--- config.mk ---
export PLATFORM = asap7
export DESIGN_NAME = data_mem_lsu
export DESIGN_NICKNAME = d
export VERILOG_FILES = /design/src/rtl/data_mem_lsu.sv
export SDC_FILE = /design/constraint.sdc
export NUM_CORES = 1
export LEC_CHECK = 0
export BUFFER_PORTS_ARGS = -buffer_cell BUFx4_ASAP7_75t_R
export CORE_ASPECT_RATIO = 1.75
export CORE_MARGIN = 2
export CORE_UTILIZATION = 35
export CORNER = WC
export CTS_BUF_LIST = BUFx8_ASAP7_75t_R
export DETAILED_ROUTE_END_ITERATION = 8
export GPL_TIMING_DRIVEN = 1
export PLACE_DENSITY_LB_ADDON = 0.3
export SLEW_MARGIN = 20
export SYNTH_ARGS = -nofsm -noshare
export SYNTH_HDL_FRONTEND = slang
export SYNTH_SLANG_ARGS = --single-unit
--- constraint.sdc ---
# times in ps, capacitances in fF
create_clock -name clk -period 360 [get_ports clk]
set_input_delay 0 -clock clk [delete_from_list [all_inputs] [get_ports clk]]
set_output_delay 0 -clock clk [all_outputs]
set_load 0.5 [all_outputs]
--- src/rtl/data_mem_lsu.sv ---
// Multi-cycle load/store unit between the core and a variable-latency data memory.
// Packs sb/sh/sw into word address, byte enables and lane-replicated write data,
// and sign/zero-extends lb/lh/lw/lbu/lhu/lwu read data. stall_o freezes the core
// until the access retires with a one-cycle rsp_valid_o pulse.
// Optional feature: define LSU_MISALIGN_TRAP_EN to fault misaligned half/word
// accesses; otherwise the offending low address bits are forced to zero.
// Only DATA_WIDTH = 32 is supported; memory depth is 2**DATA_MEM_ADDR_WIDTH words.
module data_mem_lsu #(
  parameter int unsigned DATA_WIDTH          = 32,
  parameter int unsigned DATA_MEM_ADDR_WIDTH = 10
) (
  input  logic                           clk,
  input  logic                           rst,
  // Core side
  input  logic                           req_valid_i,
  output logic                           req_ready_o,
  input  logic                           req_we_i,
  input  logic [2:0]                     req_funct3_i,
  input  logic [31:0]                    req_addr_i,
  input  logic [DATA_WIDTH-1:0]          req_wdata_i,
  output logic                           rsp_valid_o,
  output logic [DATA_WIDTH-1:0]          rsp_rdata_o,
  output logic                           rsp_fault_o,
  output logic                           stall_o,
  // Memory side
  output logic                           mem_req_o,
  output logic                           mem_we_o,
  output logic [DATA_MEM_ADDR_WIDTH-1:0] mem_addr_o,
  output logic [3:0]                     mem_be_o,
  output logic [DATA_WIDTH-1:0]          mem_wdata_o,
  input  logic                           mem_gnt_i,
  input  logic                           mem_rvalid_i,
  input  logic [DATA_WIDTH-1:0]          mem_rdata_i
);

  typedef enum logic [1:0] {StIdle, StReq, StWait, StResp} state_e;

  state_e                         state_q, state_d;
  logic                           we_q, we_d;
  logic [2:0]                     f3_q, f3_d;
  logic [1:0]                     off_q, off_d;
  logic [DATA_MEM_ADDR_WIDTH-1:0] maddr_q, maddr_d;
  logic [3:0]                     be_q, be_d;
  logic [DATA_WIDTH-1:0]          wdata_q, wdata_d;
  logic [DATA_WIDTH-1:0]          rdata_q, rdata_d;
  logic                           fault_q, fault_d;

  logic                           acc_illegal, acc_fault;
  logic [1:0]                     acc_off;
  logic [3:0]                     acc_be;
  logic [DATA_WIDTH-1:0]          acc_wdata;
  logic [DATA_WIDTH-1:0]          ld_data;
  logic [7:0]                     ld_byte;
  logic [15:0]                    ld_half;
  logic                           is_resp;
  logic                           unused_addr;

  // Address bits above the word index are dropped so accesses wrap on the memory depth.
  assign unused_addr = ^req_addr_i[31:DATA_MEM_ADDR_WIDTH+2];

  // Stores only support b/h/w; loads reject 011 and 111.
  assign acc_illegal = req_we_i ? (req_funct3_i > 3'b010)
                                : ((req_funct3_i == 3'b011) || (req_funct3_i == 3'b111));

`ifdef LSU_MISALIGN_TRAP_EN
  logic acc_misalign;
  assign acc_misalign = ((req_funct3_i[1:0] == 2'b01) && req_addr_i[0]) ||
                        ((req_funct3_i[1:0] == 2'b10) && (req_addr_i[1:0] != 2'b00));
  assign acc_fault    = acc_illegal || acc_misalign;
`else
  assign acc_fault    = acc_illegal;
`endif

  // Effective lane offset, byte enables and replicated write data for the incoming request.
  always_comb begin
    acc_off   = req_addr_i[1:0];
    acc_be    = 4'b1111;
    acc_wdata = req_wdata_i;
    case (req_funct3_i[1:0])
      2'b00: begin
        acc_be    = 4'b0001 << acc_off;
        acc_wdata = {4{req_wdata_i[7:0]}};
      end
      2'b01: begin
        acc_off   = {req_addr_i[1], 1'b0};
        acc_be    = 4'b0011 << acc_off;
        acc_wdata = {2{req_wdata_i[15:0]}};
      end
      default: acc_off = 2'b00;
    endcase
  end

  // Lane select and extension of returning read data.
  always_comb begin
    case (off_q)
      2'd0:    ld_byte = mem_rdata_i[7:0];
      2'd1:    ld_byte = mem_rdata_i[15:8];
      2'd2:    ld_byte = mem_rdata_i[23:16];
      default: ld_byte = mem_rdata_i[31:24];
    endcase
    ld_half = off_q[1] ? mem_rdata_i[31:16] : mem_rdata_i[15:0];
    case (f3_q[1:0])
      2'b00:   ld_data = f3_q[2] ? {24'b0, ld_byte} : {{24{ld_byte[7]}}, ld_byte};
      2'b01:   ld_data = f3_q[2] ? {16'b0, ld_half} : {{16{ld_half[15]}}, ld_half};
      default: ld_data = mem_rdata_i;
    endcase
  end

  // FSM state register.
  always_ff @(posedge clk or posedge rst) begin
    if (rst) state_q <= StIdle;
    else     state_q <= state_d;
  end

  // FSM next-state logic; rvalid is only honoured in StWait.
  always_comb begin
    state_d = state_q;
    unique case (state_q)
      StIdle:  if (req_valid_i)  state_d = acc_fault ? StResp : StReq;
      StReq:   if (mem_gnt_i)    state_d = we_q ? StResp : StWait;
      StWait:  if (mem_rvalid_i) state_d = StResp;
      StResp:                    state_d = StIdle;
      default:                   state_d = StIdle;
    endcase
  end

  // FSM outputs; response data is zeroed outside the response pulse.
  always_comb begin
    is_resp     = (state_q == StResp);
    req_ready_o = (state_q == StIdle);
    mem_req_o   = (state_q == StReq);
    mem_we_o    = (state_q == StReq) && we_q;
    rsp_valid_o = is_resp;
    rsp_fault_o = is_resp && fault_q;
    rsp_rdata_o = is_resp ? rdata_q : '0;
    stall_o     = ((state_q != StIdle) || req_valid_i) && !is_resp;
  end

  assign mem_addr_o  = maddr_q;
  assign mem_be_o    = be_q;
  assign mem_wdata_o = wdata_q;

  // Request capture on accept and load-data capture on rvalid.
  always_comb begin
    we_d    = we_q;
    f3_d    = f3_q;
    off_d   = off_q;
    maddr_d = maddr_q;
    be_d    = be_q;
    wdata_d = wdata_q;
    rdata_d = rdata_q;
    fault_d = fault_q;
    if ((state_q == StIdle) && req_valid_i) begin
      we_d    = req_we_i;
      f3_d    = req_funct3_i;
      off_d   = acc_off;
      maddr_d = req_addr_i[DATA_MEM_ADDR_WIDTH+1:2];
      be_d    = acc_be;
      wdata_d = acc_wdata;
      rdata_d = '0;
      fault_d = acc_fault;
    end else if ((state_q == StWait) && mem_rvalid_i) begin
      rdata_d = ld_data;
    end
  end

  // Datapath registers.
  always_ff @(posedge clk or posedge rst) begin
    if (rst) begin
      we_q    <= 1'b0;
      f3_q    <= 3'b000;
      off_q   <= 2'b00;
      maddr_q <= '0;
      be_q    <= 4'b0000;
      wdata_q <= '0;
      rdata_q <= '0;
      fault_q <= 1'b0;
    end else begin
      we_q    <= we_d;
      f3_q    <= f3_d;
      off_q   <= off_d;
      maddr_q <= maddr_d;
      be_q    <= be_d;
      wdata_q <= wdata_d;
      rdata_q <= rdata_d;
      fault_q <= fault_d;
    end
  end

endmodule
==> summary.txt, run 1 <==
Synth
  • Number of warnings issued by yosys: 1
  • Register area share after synthesis: 39.33%
  • Syn avg cell area: between 0.1 and 0.15 um2
  • Flops & latches, synth: 87
  • Gate Count Post-Synth: approximately 620
  • Synth unique cells: 30
  • Synthesized cell area: about 84 um2

Drt
  • Initial detailed-routing violation count: ~170
  • Post-DRT Antenna Nets: 0
  • Via count: 7375
  • DRT Wirelength: 2.700 mm
  • Wire per inst: between 2 and 2.5 um
  • Drt first pass iters: 4
  • Residual DRC: 0
  • WL M4: ~230 um
  • DRT M2 WL: around 830 um
  • Vias per cell: 6.509
  • M3 WL: between 1 and 1.5 mm

Critical path
  • Req. time, crit path: 431 ps
  • Crit path top cell by count: BUFx6f
  • Critical path startpoint category: register
  • Worst path arrival time: roughly 450 ps
  • CP Max Fanout: 17
  • CP Capture Type: register
  • Critical path class: reg -> reg
  • Crit-path max cell delay: 118 ps
  • CP Cell Sequence: NAND2x1, OR2x2, BUFx6f, BUFx6f, OAI21x1, OA211x2
  • Worst path slowest cell: DFFASRHQNx1

Die
  • DIE HEIGHT: 24.48 um
  • Core ar.: 235.1 um2
  • IO Pins: ~190
  • Die ar.: ~380 um2
  • Die X-Extent: about 16 um
  • Initial Utilization: a little over a third
  • Std cell rows: between 70 and 80

Pwr
  • Logic gate share of total power: a little over 60%
  • Power Dens Cells: 13110 mW/mm2
  • Internal: ~1.0 mW
  • Clk pwr share: under 10%
  • Psw: between 0.5 and 0.6 mW
  • Switching part of the total power: a little over a third
  • Register share of total power: 28.3%
  • Design Power: between 1.5 and 2 mW
  • Peak VDD IR: 4.058 mV
  • P_leak: roughly 1500 nW

Timing
  • Endpoints failing setup: 55
  • Final Hold Viols: 0
  • FMAX: ~2.7 GHz
  • Skew final: about 5.1 ps
  • Post-route setup slack: -13.97 ps
  • Tmin final: roughly 370 ps
  • Setup TNS: -321.0 ps
  • RSZ-0062 raised after global routing: true
  • Final Max Slew Viols: 0
  • Fin crit share: 103.9%
  • Slew Limit Headroom: 52.53%
  • Worst-Margin Slew: about 150 ps
  • Min Hold Slack: around 4.8 ps

Finish
  • Share of layout cells above drive strength 1: between 50 and 60%
  • Final instance area: ~120 um2
  • Inserted Diodes: 0
  • Layout area overhead: 48.36%
  • Net count, final: 1083
  • Final core occ: a little over half
  • Fillers: 1277
  • Finished Layout Cells: around 1100

CTS
  • H-tree depth: 3
  • CTS Buf Count: 9
  • Clock sink count: a little under 90
  • Clock root buffer: BUFx8
  • Worst-path clk slew: around 28 ps
  • Clock Latency Late Sink: 81 ps
  • TritonCTS clock tree: built
  • Clk buf depth: 2

Worst hold path
  • Worst Hold Class: in -> reg

Placed design
  • Worst slack at placement: -8.630 ps
  • Placed cells: roughly 1000
  • Cell area after placement: roughly 110 um2
  • DP HPWL: 2.050 mm
  • # port buffers: 168
  • GP Congestion: approximately 0.56

Global routing
  • GRT Resource Usage Total: under 10%
  • GRT overflow: 0
  • Vias in the first global route: ~7000
  • Maximum number of pins on one net before global-route repair: 43
  • First-pass GRT wire length: between 3 and 4 mm

Flow run
  • Max-Cap Viols: 0

Outcome
  • Run status: finished, violations left
  • Failing checks: negative setup slack
-- what timing repair did --
action                     4_1_cts  5_1_grt
gates resized for setup         31      105
gates cloned                     3        6
setup endpoints to repair       83      109
setup buffers                    4        4
pin swaps                        0        3
hold endpoints to repair        67        9
hold buffers                    61       10
-- worst max-delay path, delay by kind of cell, from the launching register on --
| family | cells | cell delay, ps |
|---|---|---|
| AO/OA/AOI/OAI | 2 | 70 |
| buffers and inverters | 2 | 79 |
| AND/OR/NAND/NOR | 2 | 88 |
| flip-flops | 1 | 118 |
-- final timing paths --
check                      slack [ps]              end  cells past startpoint             from
setup / recovery                  -14      rdata_q[13]                      6       state_q[0]
hold / removal                      5       rdata_q[1]                      3  mem_rdata_i[25]
setup reg to reg                  -14      rdata_q[13]                      6       state_q[0]
hold reg to reg                    83  mem_wdata_o[18]                      1  mem_wdata_o[18]
max in group asynchronous         209      rdata_q[11]                      6              rst
min in group asynchronous          26    mem_addr_o[2]                      5              rst
-- layout by cell type (no fill, tap or decap), types with 17 or more instances in the layout --
| cell type | n |
|---|---|
| AND3x1 | 17 |
| AO21x1 | 62 |
| AO221x1 | 21 |
| BUFx2 | 96 |
| BUFx4 | 138 |
| BUFx6f | 48 |
| DFFASRHQNx1 | 87 |
| INVx1 | 62 |
| NAND2x1 | 22 |
| NOR2x1 | 28 |
| OA211x2 | 27 |
| OA21x2 | 68 |
| OAI21x1 | 17 |
| OR2x2 | 22 |
| TIEHIx1 | 87 |
-- flip-flops by register name, indices dropped and copies added (netlist names) --
signal and cells:
mem_addr_o 10, state_q 2, rdata_q 32, mem_wdata_o 32
f3_q 3, we_q 1, off_q 2, fault_q 1
mem_be_o 4
-- layout make-up --
class / instances / area, um2 / share of cell area, %
Tie cell: 87 / 3.805 / 3.059
Multi-Input combinational cell: 401 / 43.74 / 35.16
Sequential cell: 87 / 32.98 / 26.51
Tap cell: 150 / 4.374 / 3.516
Inverter: 67 / 3.106 / 2.496
Clock inverter: 7 / 0.7873 / 0.6329
Clock buffer: 9 / 1.575 / 1.266
Timing Repair Buffer: 325 / 34.03 / 27.36
-- cell usage after synthesis --
library cell   n  area share, %
AND2x2        18            1.9
AND3x1        18            1.9
AND4x1         1           0.12
AO211x2        5            1.4
AO21x1        63            6.6
AO21x2         1           0.12
AO221x1       21            3.7
AO222x2        8            1.7
AO22x1         2           0.31
AO31x2         1           0.28
AO32x1         5           0.70
AOI21x1       11            1.5
BUFx2         45            3.9
BUFx3         15            1.6
BUFx4f         1           0.14
BUFx6f         5           0.87
DFFASRHQNx1   87             39
INVx1         67            3.5
NAND2x1       23            2.4
NOR2x1        43            4.5
OA211x2       27            3.8
OA21x2        68            8.3
OA22x2         2           0.35
OA31x2         4            1.0
OAI21x1       17            2.4
OAI22x1       16            2.8
OR2x2         23            2.4
OR3x1         14            1.5
OR4x1         10            1.2
TIEHIx1        1          0.052
-- kinds of logic (layout without fill, tap and decap cells) --
family          Yosys count  count (layout)  synth area share, %
buf+inv                 133             408                9.981
simple gates            150             150                15.84
compound gates          251             251                34.79
flops                    87              87                39.33
other cells               1              87              0.05216
-- power groups by stage --
stage,combinational [mW],sequential (mW),clock (mW)
2_1_floorplan,0.627,0.452,0
3_3_place_gp,0.888,0.461,0
3_5_place_dp,0.892,0.461,0
4_1_cts,0.942,0.457,0.163
5_1_grt,1.06,0.469,0.170
6_report,1.01,0.462,0.161
-- routing by layer --
layer / track usage [%] / share of wire, %
M7: 0 / 0
M6: 0 / 0
M5: 3.707 / 6.5
M4: 3.110 / 8.7
M3: 19.01 / 54
M2: 14.19 / 31
Note: power is estimated with default switching activity, not from simulation.
==> inputs of run 2 (changes only) <==
--- a/config.mk
+++ b/config.mk
@@ -13,6 +13,7 @@
 export CTS_BUF_LIST = BUFx8_ASAP7_75t_R
 export DETAILED_ROUTE_END_ITERATION = 8
 export GPL_TIMING_DRIVEN = 1
+export MAX_ROUTING_LAYER = M5
 export PLACE_DENSITY_LB_ADDON = 0.3
 export SLEW_MARGIN = 20
 export SYNTH_ARGS = -nofsm -noshare
==> run 2 against run 1 <==
Effect of this change:
- the run still ends with negative setup slack unresolved
- clock-buffer cell count is 1 higher
- flip-flop and latch count stayed put
- sequential share of layout area is 0.18 points higher
- hold slack worse by 1.7 ps
- wire length is 2.7% lower
- die area stayed put
- final area is 0.66% lower
- via count is 1.6% lower
- non-clock buffer count is 10 lower
- largest cell class unchanged
==> summary.txt, run 2 (synthesized netlist as in run 1, its figures left out) <==
Timing
  • Tmin final: 372.8 ps
  • Final Max Slew Viols: 0
  • Fin crit share: 103.5%
  • Slew Limit Headroom: roughly 53%
  • Setup TNS: -463.7 ps
  • Post-route setup slack: -12.77 ps
  • Worst-Margin Slew: 149.7 ps
  • Min Hold Slack: around 3.1 ps
  • Final Hold Viols: 0
  • Skew final: 5.558 ps
  • Endpoints failing setup: around 70
  • FMAX: between 2 and 3 GHz
  • RSZ-0062 raised after global routing: true

Drt
  • Post-DRT Antenna Nets: 0
  • Drt first pass iters: 5
  • Residual DRC: 0
  • DRT Wirelength: between 2 and 3 mm
  • DRT M2 WL: between 800 and 900 um
  • Vias per cell: between 6 and 7
  • M3 WL: around 1.4 mm
  • WL M4: between 200 and 250 um
  • Via count: 7256
  • Wire per inst: 2.339 um
  • Initial detailed-routing violation count: approximately 210

Finish
  • Most common cell after layout, fill and taps aside: BUFx4
  • Net count, final: 1073
  • Reg area: between 30 and 40 um2
  • Share of layout cells above drive strength 1: roughly 53%
  • Final instance area: ~120 um2
  • Most frequent cells in the layout: BUFx4 (134), BUFx2 (97), DFFASRHQNx1 (87), TIEHIx1 (87), OA21x2 (68)
  • Layout area overhead: 47.38%
  • Final core occ: 52.56%
  • Area of the multi-input gates: between 40 and 50 um2
  • Finished Layout Cells: approximately 1100
  • Inserted Diodes: 0
  • Fillers: roughly 1200

Critical path
  • CP Capture Type: register
  • Critical path class: reg -> reg
  • Crit path top cell by count: OA211x2
  • CP Max Fanout: 8
  • CP Cell Sequence: OA211x2, OA211x2, AO21x2, BUFx6f, OA211x2
  • Critical path startpoint category: register
  • Worst path arrival time: 443 ps
  • Req. time, crit path: approximately 430 ps
  • Worst path slowest cell: DFFASRHQNx1
  • Crit-path max cell delay: 110 ps

Pwr
  • Register share of total power: between 20 and 30%
  • Logic gate share of total power: a little over 60%
  • Design Power: between 1.5 and 2 mW
  • Switching part of the total power: around 36%
  • Peak VDD IR: between 3 and 4 mV
  • Internal: about 1.0 mW
  • Psw: between 0.5 and 0.6 mW
  • Power Dens Cells: ~13000 mW/mm2
  • Clk pwr share: 10.4%
  • P_leak: around 1500 nW

Die
  • DIE HEIGHT: 24.48 um
  • IO Pins: between 150 and 200
  • Die X-Extent: 15.70 um
  • Die ar.: roughly 380 um2
  • Std cell rows: 75
  • Initial Utilization: a little over a third
  • Core ar.: about 240 um2

Outcome
  • Run status: finished, violations left
  • Failing checks: negative setup slack

CTS
  • Clock Latency Late Sink: 81 ps
  • Clock sink count: between 80 and 90
  • Clock root buffer: BUFx8
  • Clk buf depth: 2
  • Worst-path clk slew: 29 ps
  • CTS Buf Count: 9
  • H-tree depth: 3
  • TritonCTS clock tree: built

Placed design
  • Worst slack at placement: -5.961 ps
  • GP Congestion: a little over 0.6
  • # port buffers: 168
  • DP HPWL: roughly 2.1 mm
  • Cell area after placement: around 110 um2
  • Placed cells: between 1000 and 1500

Global routing
  • GRT Resource Usage Total: around a tenth
  • Maximum number of pins on one net before global-route repair: 43
  • GRT overflow: 0
  • Vias in the first global route: 6887
  • First-pass GRT wire length: 3.841 mm

Flow run
  • Max-Cap Viols: 0

Worst hold path
  • Worst Hold Class: in -> reg
## run 2: changes by cell type in the layout (fill, tap and decap cells not counted), moves of 2 or more
cell / previous run / this run
BUFx3: 16 / 12
BUFx4: 138 / 134
BUFx6f: 48 / 46
NOR2x1: 28 / 22
NOR2x2: 15 / 21
## run 2: layer usage
metal	up-vias	part of all wire, %	track usage [%]
M5	0	5.6	3.338
M1	2778	-	-
M2	3976	32	14.53
M7	-	0	-
M3	407	54	18.70
M4	95	9.0	2.997
M6	0	0	-
## run 2: what timing repair did
action | CTS | global route
resized for setup | 51 | 80
pin swaps | 0 | 3
hold endpoints to repair | 67 | 9
setup endpoints to repair | 82 | 108
hold buffers | 58 | 10
setup buffers | 5 | 3
cloned | 3 | 2
## run 2: layout make-up
cell class	instances	share of cell area (%)
Multi-Input combinational cell	401	35.59
Sequential cell	87	26.69
Timing Repair Buffer	315	26.58
Tap cell	150	3.539
Tie cell	87	3.079
Inverter	67	2.501
Clock buffer	10	1.416
Clock inverter	6	0.6017
## run 2: path summary, 6_finish.rpt
check	from	end	slack, ps	cells after the start
max	f3_q[1]	rdata_q[10]	-13	5
min	req_funct3_i[1]	fault_q	3	3
max reg2reg	f3_q[1]	rdata_q[10]	-13	5
min reg2reg	mem_wdata_o[18]	mem_wdata_o[18]	84	1
max in group asynchronous	rst	rdata_q[13]	223	5
min in group asynchronous	rst	mem_addr_o[9]	5	4
## run 2: worst max-delay path, delay by kind of cell, from the launching register on
family	cells	cell delay, ps
AOI/OAI and AO/OA	4	220
buffers and inverters	1	32
DFF	1	110
## run 2: power groups by stage
stage	sequential, mW	clock (mW)	combinational, mW
floorplan	0.452	0	0.627
global placement	0.461	0	0.886
detailed placement	0.461	0	0.891
CTS	0.458	0.170	0.950
global route	0.472	0.177	1.03
finish	0.464	0.168	0.986
==> inputs of run 3 (changes only) <==
--- a/config.mk
+++ b/config.mk
@@ -15,6 +15,7 @@
 export GPL_TIMING_DRIVEN = 1
 export MAX_ROUTING_LAYER = M5
 export PLACE_DENSITY_LB_ADDON = 0.3
+export SETUP_SLACK_MARGIN = 2.0
 export SLEW_MARGIN = 20
 export SYNTH_ARGS = -nofsm -noshare
 export SYNTH_HDL_FRONTEND = slang
==> run 3 against run 2 <==
Effect of this change:
- the flow still finishes with violations (negative setup slack)
- clock skew shrank 0.11 ps
- setup slack better by 2.3 ps
- global-route usage about the same
- wire length up 0.76%
- critical endpoint unchanged
- clock-buffer cell count down 1
- via count rose by 1.3%
- non-clock buffer count decreased by 1
- maximum frequency rose by 0.61%
- highest routed layer unchanged
- final area up 0.35%
- first-iteration DRC count is 12% lower
- die area unchanged
==> summary.txt, run 3 (synthesized netlist as in run 1, its figures left out) <==
Outcome
  • Run status: finished, violations left
  • Failing checks: negative setup slack

Drt
  • Post-DRT Antenna Nets: 0
  • Initial detailed-routing violation count: around 190
  • Wire per inst: 2.357 um
  • Residual DRC: 0
  • Via count: ~7400
  • Vias per cell: ~6.5
  • Drt first pass iters: 4
  • DRT Wirelength: between 2 and 3 mm

Critical path
  • Critical path startpoint category: register
  • Req. time, crit path: about 430 ps
  • Critical path class: reg -> reg
  • R2R Path Start: off_q[0]
  • CP startpoint: off_q[0]
  • CP Max Fanout: 8
  • Worst path arrival time: 441 ps
  • CP Capture Type: register

Timing
  • Final Hold Viols: 0
  • Fin crit share: 102.9%
  • FMAX: 2.699 GHz
  • Skew final: approximately 5.4 ps
  • Tmin final: about 370 ps
  • Slew Limit Headroom: ~60%
  • Post-route setup slack: -10.52 ps
  • RSZ-0062 raised after global routing: true
  • Min Hold Slack: 3.073 ps
  • Final Max Slew Viols: 0
  • Endpoints failing setup: 40
  • Worst-Margin Slew: 128.3 ps

Die
  • Initial Utilization: between 30% and 40%
  • DIE HEIGHT: ~24 um
  • IO Pins: approximately 190
  • Die X-Extent: roughly 16 um
  • Std cell rows: 75
  • Die ar.: between 300 and 400 um2
  • Core ar.: between 200 and 250 um2

Finish
  • Final instance area: between 100 and 150 um2
  • Layout area overhead: 47.90%
  • Net count, final: about 1100
  • Most frequent cells in the layout: BUFx4 (144), DFFASRHQNx1 (87), TIEHIx1 (87)
  • Final core occ: a little over half
  • Most common cell after layout, fill and taps aside: BUFx4
  • Inserted Diodes: 0
  • Share of layout cells above drive strength 1: 52.83%

Flow run
  • Max-Cap Viols: 0

CTS
  • CTS Buf Count: 9
  • H-tree depth: 3
  • TritonCTS clock tree: built
  • Clock root buffer: BUFx8
  • Clock Latency Late Sink: approximately 80 ps
  • Worst-path clk slew: 27 ps
  • Clock sink count: 87
  • Clk buf depth: 2

Pwr
  • P_leak: 1500 nW
  • Peak VDD IR: 3.400 mV
  • Power Dens Cells: 13150 mW/mm2
  • Design Power: 1.631 mW

Global routing
  • Vias in the first global route: between 6000 and 7000
  • GRT overflow: 0
  • First-pass GRT wire length: 3.841 mm
  • Maximum number of pins on one net before global-route repair: 37
  • GRT Resource Usage Total: 10.66%

Placed design
  • Cell area after placement: roughly 110 um2
  • # port buffers: around 170
  • Worst slack at placement: -6.841 ps
  • GP Congestion: 0.6238
  • DP HPWL: 2.007 mm

Worst hold path
  • Hold Startpoint: req_funct3_i[1]
  • Worst Hold Class: in -> reg
run 3: cell count changes in the layout (fill, tap and decap cells not counted), moves of 2 or more:
| cell | delta |
|---|---|
| BUFx2 | -11 |
| BUFx4 | +10 |
| BUFx4f | -6 |
| INVx1 | +3 |
| BUFx6f | +2 |
| INVx5 | -2 |
| NAND2x1 | -2 |
| NAND2x2 | +2 |
run 3: final cells by class:
cell class	count	area [um2]
Sequential cell	87	32.98
Clock buffer	9	1.575
Multi-Input combinational cell	402	44.44
Inverter	67	3.018
Fill cell	1244	111.1
Timing Repair Buffer	314	33.33
Clock inverter	7	0.4957
Tap cell	150	4.374
Tie cell	87	3.805
run 3: path summary, 6_finish.rpt:
check                             endpoint  slack [ps]  depth (start not counted)
max                            rdata_q[10]         -11                          5
min                        mem_wdata_o[19]           3                          3
max reg2reg                    rdata_q[10]         -11                          5
min reg2reg                mem_wdata_o[16]          83                          1
max in group asynchronous      rdata_q[13]         220                          5
min in group asynchronous    mem_addr_o[2]          12                          4
run 3: metal layers:
| metal | GRT usage [%] | vias up | wire (um) |
|---|---|---|---|
| M6 | - | 0 | 0 |
| M7 | - | - | 0 |
| M5 | 3.191 | 0 | 143 |
| M3 | 18.60 | 392 | 1425 |
| M4 | 3.448 | 96 | 254 |
| M1 | - | 2779 | - |
| M2 | 14.31 | 4085 | 824 |
run 3: worst max-delay path, cell delays in order (launching register included):
cell	delay [ps]
DFFASRHQNx1	117
OA211x2	59
OA211x2	56
AO21x2	46
BUFx6f	32
OA211x2	49
run 3: power breakdown:
group	internal (mW)	switching, mW	total [mW]
Sequential	0.384	0.0783	0.462
Combinational	0.593	0.418	1.01
Clock	0.0723	0.0843	0.157
Total	1.05	0.581	1.63
run 3: repair_timing:
action                                 in CTS  in global routing
gates resized for setup                    81                 56
setup buffers                               9                  3
cloned                                      8                  1
endpoints found under the hold margin      68                 11
hold buffers                               48                 15
pin swaps                                   6                  5
setup endpoints to repair                  74                 98
run 3: stage by stage:
step                      setup TNS, ps  cells
after floorplan                  -694.5    708
after global placement           -33.76   1023
after detailed placement         -13.08   1023
after CTS                        -94.23   1104
after global routing             -938.7   1123
final                            -206.5   1123
